### src/rtl/eth_pkg.sv
// Shared types and constants for the Ethernet transmit framing path.
// Ports: none (package only).
// Holds the framer state encoding, preamble/SFD bytes and CRC-32 constants.
package eth_pkg;

  typedef enum logic [2:0] {
    IDLE,
    PRE,
    SFD,
    DATA,
    PAD,
    FCS,
    IFG,
    DISCARD
  } eth_state_e;

  localparam logic [7:0]  ETH_PREAMBLE = 8'h55;
  localparam logic [7:0]  ETH_SFD      = 8'hD5;
  localparam logic [31:0] CRC32_POLY_R = 32'hEDB88320;
  localparam logic [31:0] CRC32_INIT   = 32'hFFFFFFFF;

endpackage

### src/rtl/eth_crc32_d8.sv
// Purpose: one-byte step of the reflected Ethernet CRC-32 (LSB-first bit order).
// Latency: purely combinational; no flow control.
// Ports: crc_i current remainder, data_i next byte, crc_o updated remainder.
module eth_crc32_d8
  import eth_pkg::*;
(
  input  logic [31:0] crc_i,
  input  logic [7:0]  data_i,
  output logic [31:0] crc_o
);

  logic [31:0] c;

  always_comb begin
    c = crc_i ^ {24'h000000, data_i};
    for (int i = 0; i < 8; i++) begin
      c = c[0] ? ((c >> 1) ^ CRC32_POLY_R) : (c >> 1);
    end
    crc_o = c;
  end

endmodule

### src/rtl/eth_frame_fcs.sv
// Purpose: wraps a header+payload byte stream with preamble/SFD, optional zero pad, CRC-32 FCS and IFG.
// Latency: accepted byte appears on m_axis_tdata one cycle later; output has no backpressure.
// Backpressure: s_axis_tready high only while taking frame data or draining an underrun frame.
// Ports: clk/rst (sync, active-high); s_axis_* frame bytes in (tuser with tlast marks bad frame);
//        m_axis_* wire bytes out (tlast on final FCS byte); underrun pulses when input starves mid-frame.
// Build option: define ETH_FCS_PAD_EN to zero-pad short frames to MIN_FRAME bytes before the FCS.
module eth_frame_fcs
  import eth_pkg::*;
#(
  parameter int PREAMBLE_LEN = 7,
`ifdef ETH_FCS_PAD_EN
  parameter int MIN_FRAME    = 60,
`endif
  parameter int IFG_BYTES    = 12
) (
  input  logic       clk,
  input  logic       rst,
  input  logic [7:0] s_axis_tdata,
  input  logic       s_axis_tvalid,
  input  logic       s_axis_tlast,
  input  logic       s_axis_tuser,
  output logic       s_axis_tready,
  output logic [7:0] m_axis_tdata,
  output logic       m_axis_tvalid,
  output logic       m_axis_tlast,
  output logic       underrun
);

  localparam logic [7:0] PRE_LAST = 8'(PREAMBLE_LEN - 1);
  localparam logic [7:0] IFG_LAST = 8'(IFG_BYTES - 1);

  eth_state_e  state_q, state_d;
  logic [7:0]  cnt_q, cnt_d;
  logic [31:0] crc_q, crc_d, crc_nxt, fcs_word;
  logic [7:0]  crc_dat;
  logic        bad_q, bad_d;
  logic        drain_q, drain_d;
  logic [7:0]  m_dat_q, m_dat_d;
  logic        m_vld_q, m_vld_d;
  logic        m_last_q, m_last_d;
  logic        underrun_q, underrun_d;

`ifdef ETH_FCS_PAD_EN
  localparam logic [5:0] MIN_L = 6'(MIN_FRAME);
  logic [5:0] byte_cnt_q, byte_cnt_d, bc_inc;
  assign bc_inc = (byte_cnt_q == MIN_L) ? byte_cnt_q : byte_cnt_q + 6'd1;
`endif

  // The drain flag keeps tready up while the FCS and IFG of an underrun frame go out.
  assign s_axis_tready = (state_q == DATA) || (state_q == DISCARD) || drain_q;

  assign m_axis_tdata  = m_dat_q;
  assign m_axis_tvalid = m_vld_q;
  assign m_axis_tlast  = m_last_q;
  assign underrun      = underrun_q;

  // A bad frame sends the raw remainder, i.e. the bitwise inverse of the good FCS.
  assign fcs_word = bad_q ? crc_q : ~crc_q;
  assign crc_dat  = (state_q == PAD) ? 8'h00 : s_axis_tdata;

  eth_crc32_d8 u_crc (
    .crc_i  (crc_q),
    .data_i (crc_dat),
    .crc_o  (crc_nxt)
  );

  always_comb begin
    state_d    = state_q;
    cnt_d      = cnt_q;
    crc_d      = crc_q;
    bad_d      = bad_q;
    drain_d    = drain_q && !(s_axis_tvalid && s_axis_tlast);
    m_dat_d    = 8'h00;
    m_vld_d    = 1'b0;
    m_last_d   = 1'b0;
    underrun_d = 1'b0;
`ifdef ETH_FCS_PAD_EN
    byte_cnt_d = byte_cnt_q;
`endif
    case (state_q)
      IDLE: begin
        if (s_axis_tvalid) begin
          state_d = PRE;
          cnt_d   = 8'd0;
        end
      end
      PRE: begin
        m_vld_d = 1'b1;
        m_dat_d = ETH_PREAMBLE;
        if (cnt_q == PRE_LAST) begin
          state_d = SFD;
          cnt_d   = 8'd0;
        end else begin
          cnt_d = cnt_q + 8'd1;
        end
      end
      SFD: begin
        m_vld_d = 1'b1;
        m_dat_d = ETH_SFD;
        crc_d   = CRC32_INIT;
        bad_d   = 1'b0;
        state_d = DATA;
`ifdef ETH_FCS_PAD_EN
        byte_cnt_d = 6'd0;
`endif
      end
      DATA: begin
        if (s_axis_tvalid) begin
          m_vld_d = 1'b1;
          m_dat_d = s_axis_tdata;
          crc_d   = crc_nxt;
`ifdef ETH_FCS_PAD_EN
          byte_cnt_d = bc_inc;
`endif
          if (s_axis_tlast) begin
            bad_d = s_axis_tuser;
            cnt_d = 8'd0;
`ifdef ETH_FCS_PAD_EN
            state_d = (bc_inc < MIN_L) ? PAD : FCS;
`else
            state_d = FCS;
`endif
          end
        end else begin
          // Starved: close the frame at once with a poisoned FCS so the wire stream
          // stays gap-free; FCS byte 0 goes out in this slot, the rest of the input frame is drained.
          underrun_d = 1'b1;
          bad_d      = 1'b1;
          drain_d    = 1'b1;
          m_vld_d    = 1'b1;
          m_dat_d    = crc_q[7:0];
          cnt_d      = 8'd1;
          state_d    = FCS;
        end
      end
`ifdef ETH_FCS_PAD_EN
      PAD: begin
        m_vld_d    = 1'b1;
        m_dat_d    = 8'h00;
        crc_d      = crc_nxt;
        byte_cnt_d = bc_inc;
        if (bc_inc == MIN_L) begin
          state_d = FCS;
          cnt_d   = 8'd0;
        end
      end
`endif
      FCS: begin
        m_vld_d = 1'b1;
        m_dat_d = fcs_word[{cnt_q[1:0], 3'b000} +: 8];
        if (cnt_q[1:0] == 2'd3) begin
          m_last_d = 1'b1;
          state_d  = IFG;
          cnt_d    = 8'd0;
        end else begin
          cnt_d = cnt_q + 8'd1;
        end
      end
      IFG: begin
        if (cnt_q == IFG_LAST) begin
          cnt_d = 8'd0;
          // A waiting frame goes straight to preamble so the gap is exactly IFG_BYTES.
          if (drain_q)            state_d = drain_d ? DISCARD : IDLE;
          else if (s_axis_tvalid) state_d = PRE;
          else                    state_d = IDLE;
        end else begin
          cnt_d = cnt_q + 8'd1;
        end
      end
      DISCARD: begin
        if (s_axis_tvalid && s_axis_tlast) state_d = IDLE;
      end
      default: state_d = IDLE;
    endcase
  end

  always_ff @(posedge clk) begin
    if (rst) begin
      state_q    <= IDLE;
      cnt_q      <= 8'd0;
      crc_q      <= CRC32_INIT;
      bad_q      <= 1'b0;
      drain_q    <= 1'b0;
      m_dat_q    <= 8'h00;
      m_vld_q    <= 1'b0;
      m_last_q   <= 1'b0;
      underrun_q <= 1'b0;
`ifdef ETH_FCS_PAD_EN
      byte_cnt_q <= 6'd0;
`endif
    end else begin
      state_q    <= state_d;
      cnt_q      <= cnt_d;
      crc_q      <= crc_d;
      bad_q      <= bad_d;
      drain_q    <= drain_d;
      m_dat_q    <= m_dat_d;
      m_vld_q    <= m_vld_d;
      m_last_q   <= m_last_d;
      underrun_q <= underrun_d;
`ifdef ETH_FCS_PAD_EN
      byte_cnt_q <= byte_cnt_d;
`endif
    end
  end

endmodule

### config.mk
export PLATFORM = ihp-sg13g2
export DESIGN_NAME = eth_frame_fcs
export DESIGN_NICKNAME = d
export VERILOG_FILES = /design/src/rtl/eth_pkg.sv /design/src/rtl/eth_crc32_d8.sv /design/src/rtl/eth_frame_fcs.sv
export SDC_FILE = /design/constraint.sdc
export NUM_CORES = 1
export LEC_CHECK = 0
export ABC_AREA = 1
export BUFFER_PORTS_ARGS = -buffer_cell sg13g2_buf_4
export CELL_PAD_IN_SITES_DETAIL_PLACEMENT = 0
export CELL_PAD_IN_SITES_GLOBAL_PLACEMENT = 2
export CORE_MARGIN = 20
export CORE_UTILIZATION = 35
export DETAILED_ROUTE_END_ITERATION = 12
export PLACE_DENSITY = 0.89
export SYNTH_ARGS = -nofsm -noshare
export SYNTH_HDL_FRONTEND = slang
export SYNTH_SLANG_ARGS = --single-unit
### constraint.sdc
create_clock -name clk -period 1.5 [get_ports clk]
set_clock_uncertainty 0.1 [all_clocks]
set_input_delay 0.075 -clock clk [delete_from_list [all_inputs] [get_ports clk]]
set_output_delay 0.075 -clock clk [all_outputs]
set_load 0.01 [all_outputs]
# == Word level (Yosys, flattened, before mapping) ==
# Index checks and enable logic that the tools add are counted.
# word_totals
ff_bits,56
latch_bits,0
ramBits,0
mem_bits_ro,0
inputBits,13
out_inout_bits,12
word_cells,95
n_memories,0
# classes
n_addsub,1
mul,0
div,0
magnitude_cmp,0
eq_ne,17
shifts,1
mux,40
n_bitwise,12
n_reduce_logical,15
# op_table
cell,count
2-to-1 mux 32 bit,10
inverter 13 -> 14 bit,8
2-to-1 mux 8 bit,8
one-hot mux 32 bit (2 select lines),1
one-hot mux 8 bit (5 select lines),1
inverter 32 bit,1
one-hot mux 8 bit (4 select lines),1
variable part select 32 x 6 -> 8 bit,1
bitwise XOR 32 x 8 -> 32 bit,1
2-to-1 mux 3 bit,9
one-hot mux 3 bit (7 select lines),1
equality test 3 bit (second input constant),4
inequality test 2 bit (second input constant),5
adder 8 x 1 -> 8 bit (second input constant),1
equality test 8 x 3 -> 1 bit (second input constant),1
equality test 8 x 4 -> 1 bit (second input constant),1
2-to-1 mux 1 bit,8
equality test 3 x 2 -> 1 bit (second input constant),2
AND reduction 6 bit,1
nonzero test 5 bit,1
AND reduction 2 bit,2
OR reduction 2 bit,2
OR reduction 4 bit,1
equality test 3 x 1 -> 1 bit (second input constant),1
other kinds (11),14

# == Logic depth before layout (Yosys ltp) ==
# Gate-level depths: netlist of the first run.
# depth
word_depth,21
mapped_depth,16
mapped_depth_nobuf,16

# == Cells and area by module ==
# From an unflattened synthesis of the first run, not the netlist that was laid out.
# unflattened
cells_unflattened,505
area_unflattened_um2,7005.0
# modules_own_cells
module,n_inst,cells_each,area_each_um2,seq_area_each_um2
eth_frame_fcs,1,399,5709.5,2743.4
eth_crc32_d8,1,106,1295.5,0.0

# == Worst setup path after synthesis of the first run ==
# OpenSTA, ideal clock, no wires.
# synth_timing
path_type,reg-to-reg
start,reg state_q[0]
end,reg crc_q[26]
arrival_time_ps,1329
required_ps,1278
setup_slack_ps,-51
path_stages_with_launch,11
synth_period_minus_slack_ps,1551
cell_sequence,dfrbpq_1 -> nor2_2 -> nand2_2 -> buf_8 -> nand2_2 -> xnor2_1 -> xnor2_1 -> xnor2_1 -> xor2_1 -> o21ai_1 -> nand2_1
# synth_between
elab_chain_len,17
elab_cells_between_ends,24
cone_classes,eq/ne: 4; mux: 11; bitwise: 7; reduce/logical: 2
# synth_lines
element,line,rtl
"start, declared",eth_frame_fcs.sv:32,"eth_state_e state_q, state_d;"
"start signal, assigned",eth_frame_fcs.sv:192,state_q <= state_d;
equality test 3 bit,eth_frame_fcs.sv:59,assign crc_dat = (state_q == PAD) ? 8'h00 : s_axis_tdata;
2-to-1 mux 8 bit,eth_frame_fcs.sv:59,
bitwise XOR 32 x 8 -> 32 bit,eth_crc32_d8.sv:15,"c = crc_i ^ {24'h000000, data_i};"
2-to-1 mux 32 bit (3 in series),eth_crc32_d8.sv:17,c = c[0] ? ((c >> 1) ^ CRC32_POLY_R) : (c >> 1);
inverter 13 -> 14 bit (no source line),-,
2-to-1 mux 32 bit,eth_crc32_d8.sv:17,
inverter 13 -> 14 bit (no source line),-,
2-to-1 mux 32 bit (2 in series),eth_crc32_d8.sv:17,
inverter 13 -> 14 bit (no source line),-,
2-to-1 mux 32 bit,eth_crc32_d8.sv:17,
inverter 13 -> 14 bit (no source line),-,
2-to-1 mux 32 bit,eth_crc32_d8.sv:17,
2-to-1 mux 32 bit,eth_frame_fcs.sv:108,if (s_axis_tvalid) begin
one-hot mux 32 bit (2 select lines),eth_frame_fcs.sv:80,case (state_q)
"end signal, assigned",eth_frame_fcs.sv:194,crc_q <= crc_d;
"end, declared",eth_frame_fcs.sv:34,"logic [31:0] crc_q, crc_d, crc_nxt, fcs_word;"
# Parallel ways exist; a longest one is shown, timed or not. The select of a mux whose other input is x is not followed.
# A chain may end at the register's enable or synchronous reset.

# == Final worst setup path of the first run ==
# layout_timing
start,reg state_q[0]
end,reg crc_q[4]
# layout_between
elab_chain_len,15
elab_cells_between_ends,21
cone_classes,eq/ne: 4; mux: 11; bitwise: 4; reduce/logical: 2
# layout_lines
element,line
equality test 3 bit,eth_frame_fcs.sv:59
2-to-1 mux 8 bit,eth_frame_fcs.sv:59
bitwise XOR 32 x 8 -> 32 bit,eth_crc32_d8.sv:15
2-to-1 mux 32 bit (3 in series),eth_crc32_d8.sv:17
inverter 13 -> 14 bit (no source line),-
2-to-1 mux 32 bit (3 in series),eth_crc32_d8.sv:17
inverter 13 -> 14 bit (no source line),-
2-to-1 mux 32 bit (2 in series),eth_crc32_d8.sv:17
2-to-1 mux 32 bit,eth_frame_fcs.sv:108
one-hot mux 32 bit (2 select lines),eth_frame_fcs.sv:80
# Parallel ways exist; a longest one is shown, timed or not. The select of a mux whose other input is x is not followed.

==> results of run 1 <==
-- worst register-to-register path, stage by stage (launching register included) --
cell	delay [ns]
dfrbpq_2	0.19
nor2_2	0.07
nand2_2	0.09
buf_4	0.11
buf_1	0.06
nand2_1	0.04
xnor2_1	0.09
buf_2	0.11
xnor2_1	0.14
buf_2	0.13
xnor2_1	0.11
o21ai_1	0.09
o21ai_1	0.12
nand2_1	0.06
-- synthesized netlist by cell type (9+ instances only) --
cell type and number:
inv_1 44, dfrbpq_1 56, nor3_1 9, nand2_1 81, a21oi_1 70, nor2_1 25
xnor2_1 51, nand2b_1 11, nand3_1 25, buf_1 15, o21ai_1 58, a22oi_1 15
-- area by class of cell --
cell class / count / area share, %
multi-input combinational: 383 / 43.66
sequential: 56 / 31.49
timing repair buffer: 127 / 14.27
tie: 56 / 4.659
clock buffer: 16 / 3.016
inverter: 45 / 2.912
-- metal layers --
| layer | vias up | global-route usage [%] | routed length (µm) |
|---|---|---|---|
| Metal3 | 97 | 10.54 | 7065 |
| Metal5 | - | 0 | 21 |
| Metal2 | 1734 | 15.69 | 8057 |
| Metal4 | 4 | 0 | 415 |
| Metal1 | 2038 | - | - |
-- stage by stage --
step           instance area [µm²]  utilization, %  power (W)
4_1_cts                       8542           44.79   0.006982
6_report                      8724           45.74   0.007193
5_1_grt                       8724           45.74   0.007651
3_5_place_dp                  8105           42.49   0.005885
2_1_floorplan                 7298               -   0.004841
3_3_place_gp                  8105           42.49   0.005861
-- registers in the layout (all words and copies together) (netlist names) --
register       cells
underrun           1
m_axis_tdata       8
m_axis_tlast       1
cnt_q              8
m_axis_tvalid      1
state_q            3
bad_q              1
crc_q             32
drain_q            1
-- logic make-up (layout without fill, tap and decap cells) --
group,Yosys count,after routing
buffers and inverters,67,188
other,1,56
AO/OA/AOI/OAI,149,149
XOR/XNOR,56,56
AND/OR/NAND/NOR,178,178
flip-flops,56,56
-- how the worst max path moves through the flow --
| stage | slack, ns | start | to |
|---|---|---|---|
| after detailed placement | -0.16 | state_q[1]$_SDFFE_PP0P_ | crc_q[20]$_SDFFE_PP1P_ |
| after floorplan | -0.05 | state_q[1]$_SDFFE_PP0P_ | crc_q[24]$_SDFFE_PP1P_ |
| after global routing | -0.27 | state_q[0]$_SDFFE_PP0P_ | crc_q[4]$_SDFFE_PP1P_ |
| final | -0.14 | state_q[0]$_SDFFE_PP0P_ | crc_q[4]$_SDFFE_PP1P_ |
| after CTS | -0.1 | state_q[0]$_SDFFE_PP0P_ | crc_q[23]$_SDFFE_PP1P_ |
| after global placement | -0.14 | state_q[1]$_SDFFE_PP0P_ | crc_q[20]$_SDFFE_PP1P_ |
-- where the power goes --
part | switching [W] | internal [W]
sequential | 0.000194 | 0.00240
combinational | 0.00208 | 0.00163
clock | 0.000386 | 0.000495
-- repair_timing --
| item | CTS | global route |
|---|---|---|
| setup buffers | 10 | 11 |
| hold endpoints to repair | 2 | 0 |
| pin swaps | 24 | 23 |
| endpoints found under the setup margin | 25 | 46 |
| hold buffers | 1 | 0 |
| gates resized for setup | 19 | 25 |
| gates cloned | 0 | 0 |
==> impl_metrics.toml, run 1 <==
[setup_path]
path_class = "reg2reg"
cpMostUsedCell = "xnor2_1"
r2r-start = "state_q[0]$_SDFFE_PP0P_"
slowest_delay_ns = 0.19
cp-end-kind = "flop"
path_cells = "nor2_2, nand2_2, buf_4, buf_1, nand2_1, xnor2_1, buf_2, xnor2_1, buf_2, xnor2_1, o21ai_1, o21ai_1, nand2_1"
rrSetupSlack_ns = -0.14
critPathTopFamily = "buffers and inverters"
critical_path_buf_inv_count = 4
cp_data_arrival_time_ns = 1.59
worstRegToRegCells = 13
worstReg2RegEnd = "crc_q[4]$_SDFFE_PP1P_"
slowest_stage = "dfrbpq_2"
critPathMaxFanout = 4
startpoint_type = "flop"
cp.depth = 13
worst_ep_required_time_ns = 1.46

[finish]
layout_commonest_cell = "buf_1"
insertedDiodeCount = 0
fin_nets = 691
final_layout_size_suffix_gt1_share_pct = 15.08
syn_to_final_growth_pct = 26.53
fillers = 1202
layout_common_cells = "78 x buf_1, 68 x a21oi_1, 63 x nand2_1"
fin_cells = 683
multiInputGateArea_um2 = 3808
seq_area_um2 = 2747

[grt]
grt_pass1_wl_mm = 24.48
antenna_found_initial = 0
track_usage_pct = 6.414
grt_pass1_vias = 3859
grt_overflow = 0
grt_start_max_net_pins = 9

[timing]
fanout_violations = 0
worst_hold_slack_ns = 0.02476
grt_setup_unrepaired = "yes"
drv_slew = 0
tightest_slew_ns = 0.2243
timing.final.ws_setup_ns = -0.1359
period_share_pct = 109.1
hold_viol = 0
slew_headroom_pct = 91.05
layout_min_cycle_time_ns = 1.636
setup_viol = 21
tns_ns = -1.383
clock.fmax_mhz = 611.3

[yosys]
post-synth-top-area-fraction_pct = 39.79
ys_seq_area_share_pct = 39.79
synth-warning-count = 1
syn-cell-area_um2 = 6895
synth_mux_area_share_pct = 0
synth_comb_area_leader = "simple AND/OR/NAND/NOR gates"
synth_area_leaders = "dfrbpq_1 40%, xnor2_1 11%, a21oi_1 9.2%, nand2_1 8.5%, o21ai_1 7.6%"
yosys.area.top_type = "dfrbpq_1"
synth_flop_cell = "dfrbpq_1"
netlist_instances = 507
synth_cell_types = 26
ys_ff_latch = 56
synth_compound_area_share_pct = 20.47
synthXorXnorAreaFrac_pct = 11.79
synth_area_per_cell_um2 = 13.60
yosys.area_share.simple_pct = 21.34

[clock_network]
root_buffer = "buf_8"
cts.sinks = 56
cts_buffers = 9
clk_pin_slew_ns = 0.03
htreeDepth = 3
clk_path_buf_depth = 2
worstSkewPairLatency_ns = 0.18
cts_tree = "done"

[outcome]
violations = "negative setup slack"
outcome = "complete, but fails checks"

[hold_path]
holdPathEnd = "bad_q$_SDFFE_PP0P_"
hold_start = "s_axis_tuser"
hold-path-cell-count = 3
hold_path_class = "in2reg"

[routing]
postRouteWirelength_mm = 15.56
initialDrtViolationCount = 158
viasPerCell = 5.671
route.vias.total = 3873
wl_per_cell_um = 22.78
drt_pass1_iterations = 4
antenna_left = 0
drc = 0

[floorplanning]
io_pins = 25
core_um2 = 19070
die_h_um = 180.4
rows = 36
dieWidth_um = 180.4
tap_cells = 0
die-area_um2 = 32530
floorplan.initialDensity_pct = 36.15

[placement]
gp_congestion = 0.4898
dp.cells = 645
pre_cts_ws_ns = -0.1627
portBuffers = 24
place_hpwl_mm = 12.25

[power_and_ir_drop]
ir_drop_mv = 18.58
p_leak_nw = 683.1
powerDensity_nw_per_um2 = 824.5

[flow_run]
cap_violations = 0
No activity file was read; power rests on OpenSTA's default activity.
==> inputs of run 2 (changes only) <==
--- a/config.mk
+++ b/config.mk
@@ -10,9 +10,10 @@
 export CELL_PAD_IN_SITES_DETAIL_PLACEMENT = 0
 export CELL_PAD_IN_SITES_GLOBAL_PLACEMENT = 2
 export CORE_MARGIN = 20
-export CORE_UTILIZATION = 35
+export CORE_UTILIZATION = 39
 export DETAILED_ROUTE_END_ITERATION = 12
-export PLACE_DENSITY = 0.89
+export MAX_ROUTING_LAYER = Metal4
+export PLACE_DENSITY = 0.93
 export SYNTH_ARGS = -nofsm -noshare
 export SYNTH_HDL_FRONTEND = slang
 export SYNTH_SLANG_ARGS = --single-unit
==> constraint.sdc (replaced) <==
create_clock -name clk -period 1.85 [get_ports clk]
set_clock_uncertainty 0.1 [all_clocks]
set_input_delay 0.0925 -clock clk [delete_from_list [all_inputs] [get_ports clk]]
set_output_delay 0.0925 -clock clk [all_outputs]
set_load 0.01 [all_outputs]
==> impl_metrics.toml, run 2 (synthesis gave the netlist of run 1 again) <==
[outcome]
outcome = "completed"

[grt]
antenna_found_initial = 0
grt_pass1_vias = 3753
track_usage_pct = 9.754
grt_start_max_net_pins = 9
grt_pass1_wl_mm = 24.25
grt_overflow = 0

[timing]
layout_min_cycle_time_ns = 1.759
drv_slew = 0
period_share_pct = 95.08
timing.final.ws_setup_ns = 0.09094
slew_headroom_pct = 89.99
clock.fmax_mhz = 568.5
hold_viol = 0
worst_hold_slack_ns = 0.01610
fanout_violations = 0
tightest_slew_ns = 0.2509
setup_viol = 0

[setup_path]
worstRegToRegCells = 12
worst_ep_required_time_ns = 1.88
critPathMaxFanout = 6
critPathLaunch = "state_q[0]$_SDFFE_PP0P_"
r2r-start = "state_q[0]$_SDFFE_PP0P_"
cp-end-kind = "flop"
path_class = "reg2reg"
startpoint_type = "flop"
cp_data_arrival_time_ns = 1.79

[finish]
layout_commonest_cell = "nand2_1"
final_layout_size_suffix_gt1_share_pct = 8.567
largest_reg_flops = 32
fin_nets = 657
syn_to_final_growth_pct = 18.53
regMostFlops = "crc_q"
layout_common_cells = "80 x nand2_1, 70 x a21oi_1, 58 x o21ai_1"
insertedDiodeCount = 0

[routing]
initialDrtViolationCount = 262
route.vias.total = 3768
wl_per_cell_um = 24.14
drc = 0
drt_pass1_iterations = 4
postRouteWirelength_mm = 15.50
antenna_left = 0
viasPerCell = 5.869

[hold_path]
hold_path_class = "in2reg"
hold-path-cell-count = 3
hold_start = "s_axis_tdata[3]"

[power_and_ir_drop]
powerDensity_nw_per_um2 = 642.2
ir_drop_mv = 21.89
p_int_w = 0.003241
clkPwrFrac_pct = 8.8
p_leak_nw = 578.3
power_frac_seq_pct = 40.2
p_switching_w = 0.002006
swShare_pct = 38.23
combPwrFrac_pct = 51.0

[flow_run]
cap_violations = 0

[floorplanning]
io_pins = 25
tap_cells = 0
die-area_um2 = 29920
core_um2 = 17030
floorplan.initialDensity_pct = 40.49
die_h_um = 173.0
dieWidth_um = 173.0
rows = 34

[placement]
gp_congestion = 0.6126
pre_cts_ws_ns = -0.1460
portBuffers = 24
place_hpwl_mm = 12.15

[clock_network]
clk_pin_slew_ns = 0.06
cts_buffers = 9
root_buffer = "buf_4"
htreeDepth = 3
clk_path_buf_depth = 2
cts.sinks = 56
cts_tree = "done"
worstSkewPairLatency_ns = 0.24
-- run 2: through the flow --
step,area (µm²),utilization (%),instances,setup TNS [ns],power [W]
after floorplan,7294,-,562,0,0.003922
after global placement,7836,46.03,616,-0.1812,0.004603
after detailed placement,7836,46.03,616,-0.3853,0.004600
after CTS,8072,47.41,634,0,0.005131
after global routing,8172,48.00,642,-0.01034,0.005592
final,8172,48.00,642,0,0.005248
-- run 2: metal layers --
metal   wire length [µm]  share of wire [%]  up-vias  track usage (%)
Metal1                 -                  -     1958                -
Metal2              8024                 52     1739            17.34
Metal3              6984                 45       71            11.34
Metal4               489                3.2        0          0.08985
Metal5                 0                  0        -                -
-- run 2: timing repair --
item	in CTS	in global routing
setup endpoints to repair	6	23
hold endpoints to repair	7	0
hold buffers	4	0
setup buffers	5	8
gates resized for setup	0	8
pin swaps	2	8
-- run 2: final cells by class --
cell class | instances | area, µm²
Fill cell | 1081 | 8854
Multi-Input combinational cell | 383 | 3700
Sequential cell | 56 | 2747
Timing Repair Buffer | 93 | 939.9
Tie cell | 56 | 406.4
Inverter | 45 | 248.6
Clock buffer | 9 | 130.6
-- run 2: final timing paths --
check	end	slack [ns]
worst min-delay path	m_axis_tdata[3]$_SDFF_PP0_	0.02
worst min register to register	cnt_q[1]$_SDFFE_PP0P_	0.22
worst max-delay path	crc_q[24]$_SDFFE_PP1P_	0.09
worst max register to register	crc_q[24]$_SDFFE_PP1P_	0.09
-- run 2: critical path, stage by stage, from the launching register on --
cell and delay [ns]:
dfrbpq_2 0.23, nor2_2 0.05, nand2_2 0.06, buf_1 0.10
nand2_1 0.07, nand2_1 0.04, nand2_1 0.18, xnor2_1 0.19
buf_1 0.13, xnor2_1 0.17, xor2_1 0.11, o21ai_1 0.15
nand2_1 0.07
-- run 2: power by group through the flow --
| stage | Clock [W] | Sequential [W] | Combinational (W) |
|---|---|---|---|
| 2_1_floorplan | 0 | 0.00207 | 0.00185 |
| 3_3_place_gp | 0 | 0.00213 | 0.00248 |
| 3_5_place_dp | 0 | 0.00213 | 0.00247 |
| 4_1_cts | 0.000487 | 0.00211 | 0.00254 |
| 5_1_grt | 0.000526 | 0.00214 | 0.00293 |
| 6_report | 0.000460 | 0.00211 | 0.00268 |
==> inputs of run 3 (changes only) <==
--- a/config.mk
+++ b/config.mk
@@ -10,10 +10,11 @@
 export CELL_PAD_IN_SITES_DETAIL_PLACEMENT = 0
 export CELL_PAD_IN_SITES_GLOBAL_PLACEMENT = 2
 export CORE_MARGIN = 20
-export CORE_UTILIZATION = 39
+export CORE_UTILIZATION = 40
 export DETAILED_ROUTE_END_ITERATION = 12
 export MAX_ROUTING_LAYER = Metal4
-export PLACE_DENSITY = 0.93
+export PLACE_DENSITY = 0.95
 export SYNTH_ARGS = -nofsm -noshare
 export SYNTH_HDL_FRONTEND = slang
+export SYNTH_HIERARCHICAL = 1
 export SYNTH_SLANG_ARGS = --single-unit
==> impl_metrics.toml, run 3 <==
[outcome]
outcome = "completed"

[routing]
initialDrtViolationCount = 180
wl_per_cell_um = 21.51
drc = 0
drt_pass1_iterations = 4
viasPerCell = 5.492
route.vias.total = 3603
postRouteWirelength_mm = 14.11
antenna_left = 0

[power_and_ir_drop]
swShare_pct = 33.76
clkPwrFrac_pct = 12.3
p_leak_nw = 569.0
combPwrFrac_pct = 43.9
p_int_w = 0.002687
power_frac_seq_pct = 43.8
powerDensity_nw_per_um2 = 479.6
p_switching_w = 0.001370
ir_drop_mv = 3.988

[timing]
layout_min_cycle_time_ns = 1.764
timing.final.ws_setup_ns = 0.08592
clock.fmax_mhz = 566.9
fanout_violations = 0
slew_headroom_pct = 86.08
drv_slew = 0
tightest_slew_ns = 0.3491
period_share_pct = 95.36
worst_hold_slack_ns = 0.01278
grt_setup_unrepaired = "yes"
hold_viol = 0
tns_ns = 0
setup_viol = 0

[yosys]
synth_cell_types = 26
post-synth-top-area-fraction_pct = 39.16
syn-cell-area_um2 = 7005
synth_flop_cell = "dfrbpq_1"
yosys.area.top_type = "dfrbpq_1"
netlist_instances = 505
ys_ff_latch = 56
synth-warning-count = 4
yosys-top-cells-count = "89 x nand2_1, 68 x xnor2_1, 56 x dfrbpq_1, 47 x o21ai_1, 46 x nor2_1"
yosys.cell_count.top_type = "nand2_1"
synth_area_per_cell_um2 = 13.87
ys_seq_area_share_pct = 39.16
synth_area_leaders = "dfrbpq_1 39%, xnor2_1 14%, nand2_1 9.2%, o21ai_1 6.1%, nor2_1 4.8%"

[grt]
track_usage_pct = 9.217
grt_pass1_vias = 3761
grt_pass1_wl_mm = 22.64
antenna_found_initial = 0
grt_overflow = 0
grt_start_max_net_pins = 9

[floorplanning]
tap_cells = 0
die_h_um = 172.3
die-area_um2 = 29700
dieWidth_um = 172.3
io_pins = 25
floorplan.initialDensity_pct = 41.29
core_um2 = 16960
rows = 34

[finish]
regMostFlops = "crc_q"
final_layout_size_suffix_gt1_share_pct = 13.87
fin_nets = 664
insertedDiodeCount = 0
fin_util_pct = 49.87
largest_reg_flops = 32
layout_common_cells = "83 x nand2_1, 68 x xnor2_1, 56 x tiehi"
fillers = 1024
layout_commonest_cell = "nand2_1"
syn_to_final_growth_pct = 20.77
fin_cells = 656

[setup_path]
rrSetupSlack_ns = 0.09
r2r-start = "state_q[2]$_SDFFE_PP0P_"
startpoint_type = "flop"
critPathMaxFanout = 5
worst_ep_required_time_ns = 1.86
worstReg2RegEnd = "crc_q[22]$_SDFFE_PP1P_"
cp_data_arrival_time_ns = 1.78
cp-end-kind = "flop"
worstRegToRegCells = 14
path_class = "reg2reg"

[clock_network]
root_buffer = "buf_4"
htreeDepth = 3
clk_pin_slew_ns = 0.06
cts_buffers = 9
worstSkewPairLatency_ns = 0.24
cts.sinks = 56
clk_path_buf_depth = 2
cts_tree = "done"

[flow_run]
cap_violations = 0

[hold_path]
hold-path-cell-count = 3
hold_start = "s_axis_tdata[4]"
holdPathEnd = "m_axis_tdata[4]$_SDFF_PP0_"
hold_path_class = "in2reg"

[placement]
gp_congestion = 0.5590
dp.cells = 610
place_hpwl_mm = 11.15
portBuffers = 24
pre_cts_ws_ns = -0.1276
-- run 3: changes by cell type in the layout (fill, tap and decap cells not counted), sizes merged, moves of 8 or more --
cell	previous run	this run
nor2	27	53
o21ai	58	47
xnor2	51	68
nor2b	1	12
nand2b	11	1
a21oi	70	29
nand2	85	100
and2	8	0
buf	98	106
nor3	9	34
-- run 3: worst max-delay path by stage --
stage                                  startpoint  slack, ns                     end
after detailed placement  state_q[2]$_SDFFE_PP0P_      -0.13  crc_q[20]$_SDFFE_PP1P_
final                     state_q[2]$_SDFFE_PP0P_       0.09  crc_q[22]$_SDFFE_PP1P_
after global placement    state_q[2]$_SDFFE_PP0P_      0.006  crc_q[23]$_SDFFE_PP1P_
after CTS                 state_q[2]$_SDFFE_PP0P_       0.04  crc_q[20]$_SDFFE_PP1P_
after global routing      state_q[2]$_SDFFE_PP0P_      -0.03  crc_q[18]$_SDFFE_PP1P_
after floorplan           state_q[2]$_SDFFE_PP0P_       0.04  crc_q[26]$_SDFFE_PP1P_
-- run 3: cell type report --
class / count / area [µm²] / area share, %
Multi-Input combinational cell: 390 / 3872 / 45.76
Sequential cell: 56 / 2745 / 32.45
Timing Repair Buffer: 97 / 1011 / 11.95
Tie cell: 56 / 406.4 / 4.804
Inverter: 41 / 244.9 / 2.895
Clock buffer: 16 / 181.4 / 2.145
-- run 3: power groups by stage --
stage | clock (W) | sequential [W] | combinational [W]
2_1_floorplan | 0 | 0.00180 | 0.00119
3_3_place_gp | 0 | 0.00180 | 0.00161
3_5_place_dp | 0 | 0.00180 | 0.00162
4_1_cts | 0.000513 | 0.00178 | 0.00167
5_1_grt | 0.000562 | 0.00178 | 0.00197
6_report | 0.000499 | 0.00178 | 0.00178
-- run 3: logic make-up (layout without fill, tap and decap cells) --
logic type                after synthesis  count (layout)  share of synthesized area, %
xor gates and xnor gates               79              79                         16.37
and+or+nand+nor                       219             219                         25.80
AOI/OAI and AO/OA                      92              92                         12.58
buffers and inverters                  58             154                         5.983
DFF                                    56              56                         39.16
other                                   1              56                        0.1036
-- run 3: critical path, stage by stage (launching register included) --
cell and delay, ns:
dfrbpq_2 0.21, inv_4 0.03, nor3_2 0.15, buf_2 0.14, buf_1 0.09, nor2b_2 0.04
xnor2_1 0.09, buf_2 0.10, xnor2_1 0.12, buf_2 0.13, buf_1 0.08, xnor2_1 0.09
xnor2_1 0.11, nor2_1 0.06, o21ai_1 0.10
-- run 3: through the flow --
step                area [µm²]  power (W)
floorplan                 7415   0.002993
global placement          7931   0.003408
detailed placement        7931   0.003423
CTS                       8281   0.003955
global route              8461   0.004320
finish                    8461   0.004058
-- run 3: per-layer routing --
metal | GRT usage (%) | vias to the layer above | routed length, µm | share of wire, %
Metal1 | - | 1930 | - | -
Metal2 | 15.88 | 1610 | 7069 | 50
Metal3 | 11.18 | 63 | 6629 | 47
Metal4 | 0 | 0 | 413 | 2.9
Metal5 | - | - | 0 | 0
-- run 3: repair_timing --
item / 4_1_cts / 5_1_grt
endpoints found under the hold margin: 9 / 0
hold buffers: 7 / 0
pin swaps: 2 / 19
gates resized for setup: 0 / 18
setup buffers: 7 / 16
setup endpoints to repair: 6 / 11
